### src/rtl/cache_arbiter_if.sv
// cache_arbiter_if: icache, dcache and memory line-port signals shared by the arbiter.
interface cache_arbiter_if #(
    parameter int ADDR_WIDTH = 32,
    parameter int LINE_WIDTH = 256
);
    logic                  ic_read;
    logic [ADDR_WIDTH-1:0] ic_addr;
    logic [LINE_WIDTH-1:0] ic_rdata;
    logic                  ic_resp;
    logic                  dc_read;
    logic                  dc_write;
    logic [ADDR_WIDTH-1:0] dc_addr;
    logic [LINE_WIDTH-1:0] dc_wdata;
    logic [LINE_WIDTH-1:0] dc_rdata;
    logic                  dc_resp;
    logic                  mem_read;
    logic                  mem_write;
    logic [ADDR_WIDTH-1:0] mem_addr;
    logic [LINE_WIDTH-1:0] mem_wdata;
    logic [LINE_WIDTH-1:0] mem_rdata;
    logic                  mem_resp;

    modport slave (
        input  ic_read, ic_addr, dc_read, dc_write, dc_addr, dc_wdata, mem_rdata, mem_resp,
        output ic_rdata, ic_resp, dc_rdata, dc_resp, mem_read, mem_write, mem_addr, mem_wdata
    );

    modport master (
        output ic_read, ic_addr, dc_read, dc_write, dc_addr, dc_wdata, mem_rdata, mem_resp,
        input  ic_rdata, ic_resp, dc_rdata, dc_resp, mem_read, mem_write, mem_addr, mem_wdata
    );
endinterface

### src/rtl/cache_arbiter.sv
// cache_arbiter: round-robin sharing of one memory line port between icache and dcache misses.
module cache_arbiter #(
    parameter int ADDR_WIDTH = 32,
    parameter int LINE_WIDTH = 256
) (
    input logic           clk,
    input logic           rst,
    cache_arbiter_if.slave bus
);
    typedef enum logic [1:0] {IDLE, SERVE_I, SERVE_D, RELEASE} state_t;

    state_t r_state, w_next;
    logic   r_last, w_last;
    logic   w_ireq, w_dreq;

    assign w_ireq = bus.ic_read;
    assign w_dreq = bus.dc_read | bus.dc_write;

    always_ff @(posedge clk) begin
        if (!rst) begin
            r_state <= IDLE;
            r_last  <= 1'b1;
        end else begin
            r_state <= w_next;
            r_last  <= w_last;
        end
    end

    // outputs are forced low while reset is held so an abandoned grant never leaks
    always_comb begin
        w_next        = r_state;
        w_last        = r_last;
        bus.mem_read  = 1'b0;
        bus.mem_write = 1'b0;
        bus.mem_addr  = {ADDR_WIDTH{1'b0}};
        bus.mem_wdata = {LINE_WIDTH{1'b0}};
        bus.ic_rdata  = {LINE_WIDTH{1'b0}};
        bus.ic_resp   = 1'b0;
        bus.dc_rdata  = {LINE_WIDTH{1'b0}};
        bus.dc_resp   = 1'b0;
        if (rst) begin
            case (r_state)
                IDLE: w_next = (w_ireq && (!w_dreq || r_last)) ? SERVE_I : w_dreq ? SERVE_D : IDLE;
                SERVE_I: begin
                    bus.mem_read = 1'b1;
                    bus.mem_addr = bus.ic_addr;
                    if (bus.mem_resp) begin
                        bus.ic_rdata = bus.mem_rdata;
                        bus.ic_resp  = 1'b1;
                        w_last       = 1'b0;
                        w_next       = RELEASE;
                    end
                end
                SERVE_D: begin
                    bus.mem_read  = bus.dc_read & ~bus.dc_write;
                    bus.mem_write = bus.dc_write;
                    bus.mem_addr  = bus.dc_addr;
                    bus.mem_wdata = bus.dc_wdata;
                    if (bus.mem_resp) begin
                        bus.dc_rdata = bus.mem_rdata;
                        bus.dc_resp  = 1'b1;
                        w_last       = 1'b1;
                        w_next       = RELEASE;
                    end
                end
                default: w_next = IDLE;
            endcase
        end
    end

    always_ff @(posedge clk) begin
        if (rst && r_state == SERVE_D) assert (!(bus.dc_read && bus.dc_write));
    end
endmodule
### src/flat_wrapper.sv
// flat-port wrapper written by rule: the top's interface ports become plain ports
module cache_arbiter_flat 
#(
    parameter int ADDR_WIDTH = 32,
    parameter int LINE_WIDTH = 256
)
  (clk, rst, bus_ic_read, bus_ic_addr, bus_dc_read, bus_dc_write, bus_dc_addr, bus_dc_wdata, bus_mem_rdata, bus_mem_resp, bus_ic_rdata, bus_ic_resp, bus_dc_rdata, bus_dc_resp, bus_mem_read, bus_mem_write, bus_mem_addr, bus_mem_wdata);
  cache_arbiter_if #(.ADDR_WIDTH(ADDR_WIDTH), .LINE_WIDTH(LINE_WIDTH)) bus_i ();
  input logic clk;
  input logic rst;
  input wire logic [$bits(bus_i.ic_read)-1:0] bus_ic_read;
  input wire logic [$bits(bus_i.ic_addr)-1:0] bus_ic_addr;
  input wire logic [$bits(bus_i.dc_read)-1:0] bus_dc_read;
  input wire logic [$bits(bus_i.dc_write)-1:0] bus_dc_write;
  input wire logic [$bits(bus_i.dc_addr)-1:0] bus_dc_addr;
  input wire logic [$bits(bus_i.dc_wdata)-1:0] bus_dc_wdata;
  input wire logic [$bits(bus_i.mem_rdata)-1:0] bus_mem_rdata;
  input wire logic [$bits(bus_i.mem_resp)-1:0] bus_mem_resp;
  output wire logic [$bits(bus_i.ic_rdata)-1:0] bus_ic_rdata;
  output wire logic [$bits(bus_i.ic_resp)-1:0] bus_ic_resp;
  output wire logic [$bits(bus_i.dc_rdata)-1:0] bus_dc_rdata;
  output wire logic [$bits(bus_i.dc_resp)-1:0] bus_dc_resp;
  output wire logic [$bits(bus_i.mem_read)-1:0] bus_mem_read;
  output wire logic [$bits(bus_i.mem_write)-1:0] bus_mem_write;
  output wire logic [$bits(bus_i.mem_addr)-1:0] bus_mem_addr;
  output wire logic [$bits(bus_i.mem_wdata)-1:0] bus_mem_wdata;
  assign bus_i.ic_read = bus_ic_read;
  assign bus_i.ic_addr = bus_ic_addr;
  assign bus_i.dc_read = bus_dc_read;
  assign bus_i.dc_write = bus_dc_write;
  assign bus_i.dc_addr = bus_dc_addr;
  assign bus_i.dc_wdata = bus_dc_wdata;
  assign bus_i.mem_rdata = bus_mem_rdata;
  assign bus_i.mem_resp = bus_mem_resp;
  assign bus_ic_rdata = bus_i.ic_rdata;
  assign bus_ic_resp = bus_i.ic_resp;
  assign bus_dc_rdata = bus_i.dc_rdata;
  assign bus_dc_resp = bus_i.dc_resp;
  assign bus_mem_read = bus_i.mem_read;
  assign bus_mem_write = bus_i.mem_write;
  assign bus_mem_addr = bus_i.mem_addr;
  assign bus_mem_wdata = bus_i.mem_wdata;
  cache_arbiter #(.ADDR_WIDTH(ADDR_WIDTH), .LINE_WIDTH(LINE_WIDTH)) u_core (.clk(clk), .rst(rst), .bus(bus_i));
endmodule
### config.mk
export PLATFORM = asap7
export DESIGN_NAME = cache_arbiter_flat
export DESIGN_NICKNAME = d
export VERILOG_FILES = /design/src/rtl/cache_arbiter_if.sv /design/src/rtl/cache_arbiter.sv /design/src/flat_wrapper.sv
export SDC_FILE = /design/constraint.sdc
export NUM_CORES = 1
export LEC_CHECK = 0
export ABC_AREA = 1
export BUFFER_PORTS_ARGS = -buffer_cell BUFx2_ASAP7_75t_R
export CELL_PAD_IN_SITES_DETAIL_PLACEMENT = 0
export CELL_PAD_IN_SITES_GLOBAL_PLACEMENT = 1
export CORE_AREA = 1 1 46.5 46.7
export CORNER = BC
export CTS_CLUSTER_SIZE = 30
export DETAILED_ROUTE_END_ITERATION = 10
export DIE_AREA = 0 0 47.5 47.7
export PLACE_DENSITY_LB_ADDON = 0.1
export SYNTH_ARGS = -nofsm -noshare
export SYNTH_HDL_FRONTEND = slang
export SYNTH_SLANG_ARGS = --single-unit
### constraint.sdc
# times in ps, capacitances in fF
create_clock -name clk -period 300 [get_ports clk]
set_input_delay 60 -clock clk [delete_from_list [all_inputs] [get_ports clk]]
set_output_delay 60 -clock clk [all_outputs]
set_load 5 [all_outputs]
==> qor.csv, run 1 <==
stage,metric,value,unit
synthesis,synth_xor_xnor_area_share,0,
floorplanning,pin_count,1386,
worst_setup_path,arrival,239,ps
route,viasPerCell,6.53,
clocking,cts_tree,built,
clocking,clk_latency,28,ps
synthesis,syn_area_per_cell,0.0877,sq um
route,routed_wl,14.7,mm
power,finalPower,0.00167,W
place,gp_congestion,0.607,
synthesis,synthAdderAreaFrac,0,
synthesis,yosysSeqAreaShare,0.00919,
clocking,cts.clk_slew.worst_paths,5,ps
cells_and_area,n_fill_cell,8642,
clocking,clockRootBuffer,BUFx16f,
cells_and_area,fin_nets,2961,
place,placed_area,204,sq um
worst_setup_path,path_class,reg -> out,
clocking,h-tree-depth,1,
place,place_hpwl,13.3,mm
global_route,grtUsageTotal,0.0726,
sta,max-slew-margin-rel,0.397,
synthesis,yosys.area_share.simple,0.760,
cells_and_area,drive_gt1_frac,0.727,
sta,fin_crit_sh,0.996,
sta,tightest_slew,193,ps
route,vias,18269,
synthesis,synthesis.area,95.2,sq um
synthesis,ys_ff_latch,3,
cells_and_area,syn2layout_area_growth,123,%
floorplanning,dieWidth,47.5,um
global_route,grt_overflow,0,
worst_setup_path,crit_fanout,15,
global_route,grt_pass1_vias,17452,
synthesis,synth_area_leaders,"AND4x1, AND2x2, AND3x1",
floorplanning,row_count,168,
floorplanning,dieArea,2270,sq um
power,cellLeakagePower,152,nW
sta,clock-skew-final,0.643,ps
worst_setup_path,crit_path_start_kind,flip-flop,
sta,rsz0062_at_grt,yes,
cells_and_area,fin_area,212,sq um
worst_hold_path,hold_path_class,reg -> reg,
sta,setup_viol,0,
clocking,cts.hold.buffers_added,0,
worst_setup_path,crit_required,240,ps
power,vdd_drop_max,2.39,mV
synthesis,async_flop_share,0,
sta,drv_slew,0,
synthesis,synth_area_leader_cell,AND4x1,
global_route,grt_pass1_wl,17.9,mm
route,wl_per_cell,5.27,um
clocking,cts_made_buffers,3,
route,remaining_drc_errors,0,
synthesis,synth_ff_type,DFFHQNx1,
synthesis,synth_cells,1086,
floorplanning,start_util,0.0462,
clocking,clock-sinks,3,
power,p_per_area,7870,nW/um^2
global_route,grt_max_degree,73,
worst_setup_path,end_kind,primary output,
worst_setup_path,r2r_cells,5,
worst_setup_path,worst-r2r-setup-slack,158,ps
cells_and_area,diodes,0,
place,portBuffers,1385,
sta,hold_violations,0,
route,drtIter0Drc,296,
clocking,clk_path_buf_depth,2,
floorplanning,die_h,47.7,um
worst_setup_path,r2r-end,u_core.r_last,
floorplanning,core,2060,sq um
route,drtAntennaViolNets,0,
worst_setup_path,r2r-start,u_core.r_state[1],
worst_setup_path,critPathCapture,bus_ic_rdata[203],
synthesis,synth_top_area_frac,0.259,
synthesis,synthDistinctLibCells,17,
synthesis,yosysWarnings,1,
worst_setup_path,cp-startpoint,u_core.r_state[1],
synthesis,syn_nets,1668,
sta,fmax,3.35,GHz
synthesis,synth_comb_area_leader,simple AND/OR/NAND/NOR gates,
synthesis,synth_compound_area_frac,0.0585,
sta,fin_crit,299,ps
flow_run,maxCapViolations,0,
outcome,status,completed,
route,drtPass1Iterations,4,
## stage by stage
| step | cells | hold WS [ps] | setup WS (ps) | utilization | setup TNS, ps |
|---|---|---|---|---|---|
| detailed placement | 2780 | 44.9 | -12.0 | 0.0987 | -474 |
| finish | 2799 | 46.4 | 1.09 | 0.103 | 0 |
| global placement | 2780 | 45.5 | -10.7 | 0.0987 | -433 |
| global route | 2799 | 48.4 | -14.5 | 0.103 | -814 |
| CTS | 2785 | 46.0 | -3.39 | 0.0994 | -3.39 |
| floorplan | 1086 | 43.7 | 51.3 | - | 0 |
## logic make-up (layout without fill, tap and decap cells)
group                  after synthesis  in the layout
AND/OR/NAND/NOR                    784            784
flip-flops                           3              3
AO/OA/AOI/OAI                       40             40
buffers and inverters              259           1551
## sequential cells by signal, summed over array words and instances, names as in the netlist
register and cells:
u_core.r_state 2, u_core.r_last 1
## placed cells by master (no fill, tap or decap), types with 12 or more instances in the layout
cell     netlist  routed
AND3x1       256     256
INVx1         85      85
BUFx2        172    1345
AND2x2       257     230
OAI22x1       32      32
BUFx3          1      49
AND4x1       242     242
BUFx12f        0      12
NOR2x1        19      18
AND2x4         0      26
BUFx6f         0      38
## timing repair
item,CTS,global route
cloned,1,8
endpoints found under the setup margin,67,360
endpoints found under the hold margin,0,0
setup buffers,0,6
pin swaps,2,33
resized for setup,11,131
## layer usage
metal | global-route usage | routed length (um)
M4 | 0.0710 | 2730
M6 | 0 | 8
M7 | 0.00315 | 79
M3 | 0.123 | 5630
M5 | 0.0473 | 1700
M2 | 0.121 | 4600
## report_power, final
group	internal (W)	switching (W)	total (W)
registers	0.0000210	0.00000341	0.0000244
clock network	0.0000947	0.0000167	0.000111
logic	0.000576	0.000956	0.00153
total	0.000692	0.000976	0.00167
## critical path, cell delays in order, from the launching register on
cell and delay (ps):
DFFHQNx1 39, INVx2 12, NOR2x2 11, NAND2x2 15, NOR2x2 12, BUFx6f 16, BUFx12f 14, BUFx3 21
BUFx12f 14, AND2x2 18, BUFx2 19
## synth_stat cells, types with 2 or more instances
master      n
AND4x1    242
OAI21x1     3
AOI21x1     4
INVx1      85
DFFHQNx1    3
BUFx2     172
AND3x1    256
NAND2x1     6
OAI22x1    32
NAND3x1     2
NOR2x1     19
AND2x2    257
## area by class of cell
cell class	count	area (sq um)	share of cell area
Sequential cell	3	0.889	0.00420
Clock buffer	4	1.04	0.00489
Tap cell	421	12.3	0.0579
Inverter	86	3.78	0.0178
Multi-Input combinational cell	824	79.7	0.376
Timing Repair Buffer	1461	114	0.539
## worst min-delay path by stage
stage | cells after the start | to | from | slack, ps
after global routing | 2 | u_core.r_last | u_core.r_last | 48
after CTS | 2 | u_core.r_last | u_core.r_last | 46
final | 2 | u_core.r_last | u_core.r_last | 46
after detailed placement | 2 | u_core.r_last | u_core.r_last | 45
after global placement | 2 | u_core.r_last | u_core.r_last | 45
after floorplan | 2 | u_core.r_last | u_core.r_last | 44
Power figures use the tool's default switching activity.
==> run 2, diff against run 1 <==
--- a/config.mk
+++ b/config.mk
@@ -6,14 +6,14 @@
 export NUM_CORES = 1
 export LEC_CHECK = 0
 export ABC_AREA = 1
-export BUFFER_PORTS_ARGS = -buffer_cell BUFx2_ASAP7_75t_R
 export CELL_PAD_IN_SITES_DETAIL_PLACEMENT = 0
 export CELL_PAD_IN_SITES_GLOBAL_PLACEMENT = 1
-export CORE_AREA = 1 1 46.5 46.7
+export CORE_AREA = 1 1 45.9 46.1
 export CORNER = BC
 export CTS_CLUSTER_SIZE = 30
 export DETAILED_ROUTE_END_ITERATION = 10
-export DIE_AREA = 0 0 47.5 47.7
+export DIE_AREA = 0 0 46.9 47.1
+export DONT_BUFFER_PORTS = 1
 export PLACE_DENSITY_LB_ADDON = 0.1
 export SYNTH_ARGS = -nofsm -noshare
 export SYNTH_HDL_FRONTEND = slang
==> run 2 against run 1 <==
Effect of this change:
- die area fell by 2.5%
- critical path depth decreased by 5
- core utilization is 3.9 points lower
- non-clock buffer count fell by 1248
- register-to-register slack got worse by 19 ps
- clock power about the same
- clock skew is 0.19 ps lower
- wire length is 12% lower
- largest power group unchanged
- highest routed layer is now M6
==> qor.csv, run 2 (synthesis gave the netlist of run 1 again) <==
stage,metric,value,unit
route,remaining_drc_errors,0,
route,vias,12765,
outcome,status,completed,
cells_and_area,regMostFlops,u_core.r_state,
global_route,grt_max_degree,248,
floorplanning,row_count,166,
sta,fin_setup_tns,0,ps
place,pre_cts_ws,-45.2,ps
sta,rsz0062_at_grt,yes,
global_route,grt_pass1_wl,15.1,mm
sta,fmax,3.37,GHz
place,gp_congestion,0.653,
power,cellLeakagePower,95.7,nW
clocking,cts.clk_slew.worst_paths,5,ps
floorplanning,dieWidth,46.9,um
cells_and_area,fin_area,128,sq um
cells_and_area,reg.largest.list,"u_core.r_state: 2 flops, u_core.r_last: 1 flops",
cells_and_area,mostFrequentLayoutCell,AND3x1,
global_route,grt_overflow,0,
cells_and_area,diodes,0,
worst_setup_path,worst-r2r-setup-slack,139,ps
worst_hold_path,hold_path_class,in -> reg,
sta,setup_viol,0,
worst_setup_path,crit_fanout,31,
cells_and_area,fin_nets,1713,
sta,max-slew-margin-rel,0.415,
worst_setup_path,crit_path_start_kind,primary input,
worst_setup_path,crit_required,240,ps
floorplanning,die_h,47.1,um
worst_setup_path,path_cells,"BUFx24, BUFx12f, BUFx24, BUFx12f, AND4x2",
cells_and_area,syn2layout_area_growth,34.9,%
clocking,cts.hold.buffers_added,0,
worst_hold_path,holdPathStages,3,
route,drtPass1Iterations,4,
clocking,clockRootBuffer,BUFx16f,
route,routed_wl,13.0,mm
worst_setup_path,slowest_delay,38,ps
cells_and_area,final_cell_mix,"AND3x1, AND2x2, AND4x1, BUFx6f, INVx1",
clocking,clk_path_buf_depth,2,
worst_setup_path,crit_path_top_delay_cell,AND4x2,
worst_setup_path,r2r-start,u_core.r_state[1],
cells_and_area,drive_gt1_frac,0.472,
flow_run,maxCapViolations,0,
worst_setup_path,r2r_cells,5,
power,p_per_area,10500,nW/um^2
place,place_hpwl,11.8,mm
worst_setup_path,end_kind,primary output,
clocking,clk_latency,28,ps
sta,clock-skew-final,0.448,ps
worst_setup_path,r2r-end,u_core.r_last,
place,placed_area,119,sq um
floorplanning,dieArea,2210,sq um
sta,worst_slack,3.32,ps
route,wl_per_cell,8.42,um
worst_hold_path,holdPathEnd,u_core.r_state[1],
worst_setup_path,path_class,in -> out,
power,vdd_drop_max,2.44,mV
clocking,cts_made_buffers,3,
clocking,h-tree-depth,1,
sta,timing.hold.ws,41.8,ps
sta,drv_slew,0,
worst_hold_path,hold_path.startpoint,bus_ic_read,
sta,fin_crit_sh,0.989,
floorplanning,start_util,0.0473,
global_route,grtUsageTotal,0.0648,
sta,fin_crit,297,ps
sta,hold_violations,0,
route,drtAntennaViolNets,0,
sta,tightest_slew,187,ps
cells_and_area,largest_reg_flops,2,
worst_setup_path,arrival,237,ps
route,drtIter0Drc,319,
place,portBuffers,0,
clocking,clock-sinks,3,
clocking,cts_tree,built,
global_route,grt_pass1_vias,11686,
floorplanning,core,2010,sq um
floorplanning,pin_count,1386,
route,viasPerCell,8.26,
## run 2: changes by cell type in the layout (fill, tap and decap cells not counted), moves of 4 or more
cell,delta
BUFx6f,+74
AND4x1,-42
BUFx4f,-6
BUFx2,-1344
AND4x2,+42
BUFx12f,+4
BUFx3,+22
AND3x2,+11
AND3x1,-11
## run 2: layer usage
layer / vias up / wire length [um] / global-route usage
M7: - / 0 / 0
M6: 0 / 2 / 0.000111
M5: 14 / 1690 / 0.0485
M4: 721 / 3270 / 0.0895
M3: 1900 / 5060 / 0.111
M2: 6230 / 3000 / 0.0786
M1: 3900 / - / -
## run 2: worst max path at each step
stage,from,to,slack (ps),cells after the start
final,rst,bus_dc_rdata[196],3,5
after global routing,u_core.r_state[1],bus_mem_wdata[153],-5,5
after CTS,bus_mem_resp,bus_ic_rdata[11],-3,6
after detailed placement,bus_mem_resp,bus_ic_rdata[198],-45,6
after global placement,bus_mem_resp,bus_ic_rdata[201],-50,6
after floorplan,rst,bus_dc_rdata[245],51,5
## run 2: what timing repair did
item                       in CTS  in global routing
setup buffers                   0                  6
resized for setup              25                108
hold endpoints to repair        0                  0
gates cloned                    7                  8
setup endpoints to repair     182                381
pin swaps                       0                 26
## run 2: critical path: cells and delay by family
family,cells,cell delay (ps)
buffers and inverters,4,82
AND/OR/NAND/NOR,1,38
## run 2: metrics by stage
step / util / total power (W) / instances
global placement: 0.0594 / 0.00119 / 1519
finish: 0.0639 / 0.00135 / 1546
global route: 0.0639 / 0.00140 / 1546
CTS: 0.0608 / 0.00131 / 1530
detailed placement: 0.0594 / 0.00118 / 1519
floorplan: - / 0.000922 / 1086
## run 2: area by class of cell
cell class	count	area, sq um
multi-input combinational	824	80.5
tap	416	12.1
timing repair buffer	213	30.0
clock buffer	4	1.04
inverter	86	3.92
sequential	3	0.889
fill	7346	1880
## run 2: power by group
part | switching, W | internal [W]
Clock | 0.0000160 | 0.0000947
Combinational | 0.000826 | 0.000386
Sequential | 0.00000359 | 0.0000210
==> run 3, diff against run 2 <==
--- a/config.mk
+++ b/config.mk
@@ -5,14 +5,13 @@
 export SDC_FILE = /design/constraint.sdc
 export NUM_CORES = 1
 export LEC_CHECK = 0
-export ABC_AREA = 1
 export CELL_PAD_IN_SITES_DETAIL_PLACEMENT = 0
 export CELL_PAD_IN_SITES_GLOBAL_PLACEMENT = 1
-export CORE_AREA = 1 1 45.9 46.1
+export CORE_AREA = 1 1 46.4 46.6
 export CORNER = BC
 export CTS_CLUSTER_SIZE = 30
 export DETAILED_ROUTE_END_ITERATION = 10
-export DIE_AREA = 0 0 46.9 47.1
+export DIE_AREA = 0 0 47.4 47.6
 export DONT_BUFFER_PORTS = 1
 export PLACE_DENSITY_LB_ADDON = 0.1
 export SYNTH_ARGS = -nofsm -noshare
==> run 3 against run 2 <==
Effect of this change:
- the flow now finishes with violations (setup timing)
- die area increased by 2.1%
- wire length decreased by 14%
- non-clock buffer count decreased by 173
- clock skew increased by 0.17 ps
- critical path depth unchanged
- global-route usage decreased by 0.95 points
- count of clock-buffer cells in the layout unchanged
- sequential share of layout area increased by 0.21 points
- area after synthesis decreased by 11%
- core utilization decreased by 1.7 points
- setup slack got worse by 15 ps
==> qor.csv, run 3 <==
stage,metric,value,unit
outcome,status,"finished, violations left",
outcome,violations,setup timing,
sta,fin_crit_sh,1.04,
power,p_per_area,8710,nW/um^2
synthesis,synthDistinctLibCells,20,
synthesis,syn_area_per_cell,0.0921,sq um
route,drtAntennaViolNets,0,
power,cellLeakagePower,79.6,nW
cells_and_area,multi_input_area,76.2,sq um
synthesis,yosysSeqAreaShare,0.0103,
floorplanning,dieArea,2260,sq um
flow_run,maxCapViolations,0,
synthesis,syn_nets,1500,
synthesis,synth_top_area_frac,0.770,
global_route,grt_pass1_wl,12.9,mm
route,drtPass1Iterations,4,
clocking,cts_tree,built,
sta,fmax,3.21,GHz
cells_and_area,n_fill_cell,7225,
floorplanning,core,2060,sq um
sta,max-slew-margin-rel,0.521,
floorplanning,dieWidth,47.4,um
synthesis,synthesis.area,84.5,sq um
cells_and_area,fin_area,96.8,sq um
worst_setup_path,arrival,251,ps
synthesis,synthTopCellsByCount,"AND2x2, BUFx3, AO22x1, BUFx2, AND2x4",
global_route,use_m4,0.0918,
global_route,busiest_layer,M4,
cells_and_area,diodes,0,
power,vdd_drop_max,4.26,mV
place,portBuffers,0,
worst_setup_path,end_kind,primary output,
clocking,clock-sinks,3,
clocking,clk_latency,26,ps
global_route,grtUsageTotal,0.0553,
cells_and_area,regArea,0.875,sq um
worst_setup_path,cpMostUsedCell,BUFx24,
floorplanning,start_util,0.0411,
sta,drv_slew,0,
global_route,grt_overflow,0,
route,routed_wl,11.2,mm
cells_and_area,reg.largest.list,"u_core.r_state: 2 flops, u_core.r_last: 1 flops",
synthesis,async_flop_share,0,
place,place_hpwl,10.7,mm
cells_and_area,mostFrequentLayoutCell,AND2x2,
clocking,h-tree-depth,1,
cells_and_area,drive_gt1_frac,0.944,
synthesis,synth_area_leader_cell,AND2x2,
worst_setup_path,path_cells,"INVx1, AND4x2, BUFx24, BUFx24, AND2x2",
sta,fin_setup_tns,-286,ps
worst_hold_path,hold_path_class,in -> reg,
route,wl_per_cell,8.68,um
sta,tightest_slew,153,ps
global_route,grt_pass1_vias,8867,
floorplanning,pin_count,1386,
global_route,m3_usage,0.0852,
worst_setup_path,crit_fanout,72,
worst_setup_path,crit_path_top_delay_cell,AND2x2,
clocking,clockRootBuffer,BUFx16f,
route,remaining_drc_errors,0,
clocking,clk_path_buf_depth,2,
clocking,cts.clk_slew.worst_paths,5,ps
synthesis,synth_area_leaders,"AND2x2, AO22x1, BUFx3",
route,drtIter0Drc,122,
place,placed_area,92.5,sq um
clocking,cts_made_buffers,3,
sta,fin_crit,311,ps
sta,worst_slack,-11.2,ps
worst_setup_path,slowest_delay,37,ps
cells_and_area,syn2layout_area_growth,14.5,%
sta,setup_viol,49,
cells_and_area,fin_nets,1453,
synthesis,yosysWarnings,1,
sta,clock-skew-final,0.621,ps
power,finalPower,0.000843,W
sta,hold_violations,0,
floorplanning,row_count,168,
synthesis,synthMostInstantiatedCell,AND2x2,
cells_and_area,final_core_util,0.0470,
place,gp_congestion,0.696,
worst_setup_path,crit_required,240,ps
sta,rsz0062_at_grt,yes,
route,vias,9470,
cells_and_area,regMostFlops,u_core.r_state,
cells_and_area,largest_reg_flops,2,
route,viasPerCell,7.34,
worst_setup_path,crit_path_start_kind,flip-flop,
global_route,grt_max_degree,73,
floorplanning,die_h,47.6,um
global_route,grt_use_m2,0.0686,
synthesis,ys_ff_latch,3,
synthesis,synth_ff_type,DFFHQNx1,
synthesis,synth_cells,918,
place,pre_cts_ws,0.0901,ps
worst_setup_path,path_class,reg -> out,
cells_and_area,final_cell_mix,"AND2x2, AND2x4, AO22x1, BUFx3, BUFx6f",
-- run 3: cell count changes after synthesis, moves of 26 or more --
| cell | delta |
|---|---|
| AND2x2 | +487 |
| BUFx2 | -145 |
| BUFx3 | +47 |
| INVx1 | -81 |
| AND4x1 | -240 |
| AND2x4 | +26 |
| OAI22x1 | -32 |
| AO22x1 | +32 |
| AND3x1 | -253 |
-- run 3: repair_timing --
action | in CTS | in global routing
pin swaps | 0 | 20
setup buffers | 0 | 7
gates resized for setup | 5 | 35
hold buffers | 0 | 0
setup endpoints to repair | 55 | 235
cloned | 0 | 4
-- run 3: path summary, 6_finish.rpt --
check	startpoint	end	slack, ps	depth (start not counted)
worst max-delay path	u_core.r_state[0]	bus_ic_rdata[159]	-11	5
worst min-delay path	rst	u_core.r_last	47	2
worst max register to register	u_core.r_state[1]	u_core.r_state[0]	155	4
worst min register to register	u_core.r_last	u_core.r_last	60	2
-- run 3: final cells by class --
| type | instances | share of cell area |
|---|---|---|
| multi-input cells | 818 | 0.787 |
| clock buffers | 4 | 0.0107 |
| repair buffers | 40 | 0.0640 |
| flip-flops and latches | 3 | 0.00904 |
| well taps | 421 | 0.127 |
| inverters | 5 | 0.00241 |
-- run 3: kinds of logic after synthesis --
group           synth area share
simple gates               0.825
buf+inv                    0.106
compound gates            0.0586
flops                     0.0103
-- run 3: worst max-delay path: cells and delay by family, from the launching register on --
family | cells | cell delay [ps]
buffers and inverters | 3 | 62
AND/OR/NAND/NOR | 2 | 74
flip-flops | 1 | 36
-- run 3: stage by stage --
step                      hold WS [ps]  cells
after floorplan                   56.2    918
after global placement            59.6   1276
after detailed placement          58.3   1276
after CTS                         47.1   1280
after global routing              47.6   1291
final                             47.3   1291
-- run 3: power by group --
part / internal [W] / switching (W)
registers: 0.0000199 / 0.00000251
logic: 0.000209 / 0.000500
clock network: 0.0000948 / 0.0000162
total: 0.000324 / 0.000519
-- run 3: metal layers --
layer	wire [um]	up-vias
M1	-	2644
M6	88	12
M2	2570	4147
M5	1320	20
M4	3350	760
M7	0	-
M3	3880	1887
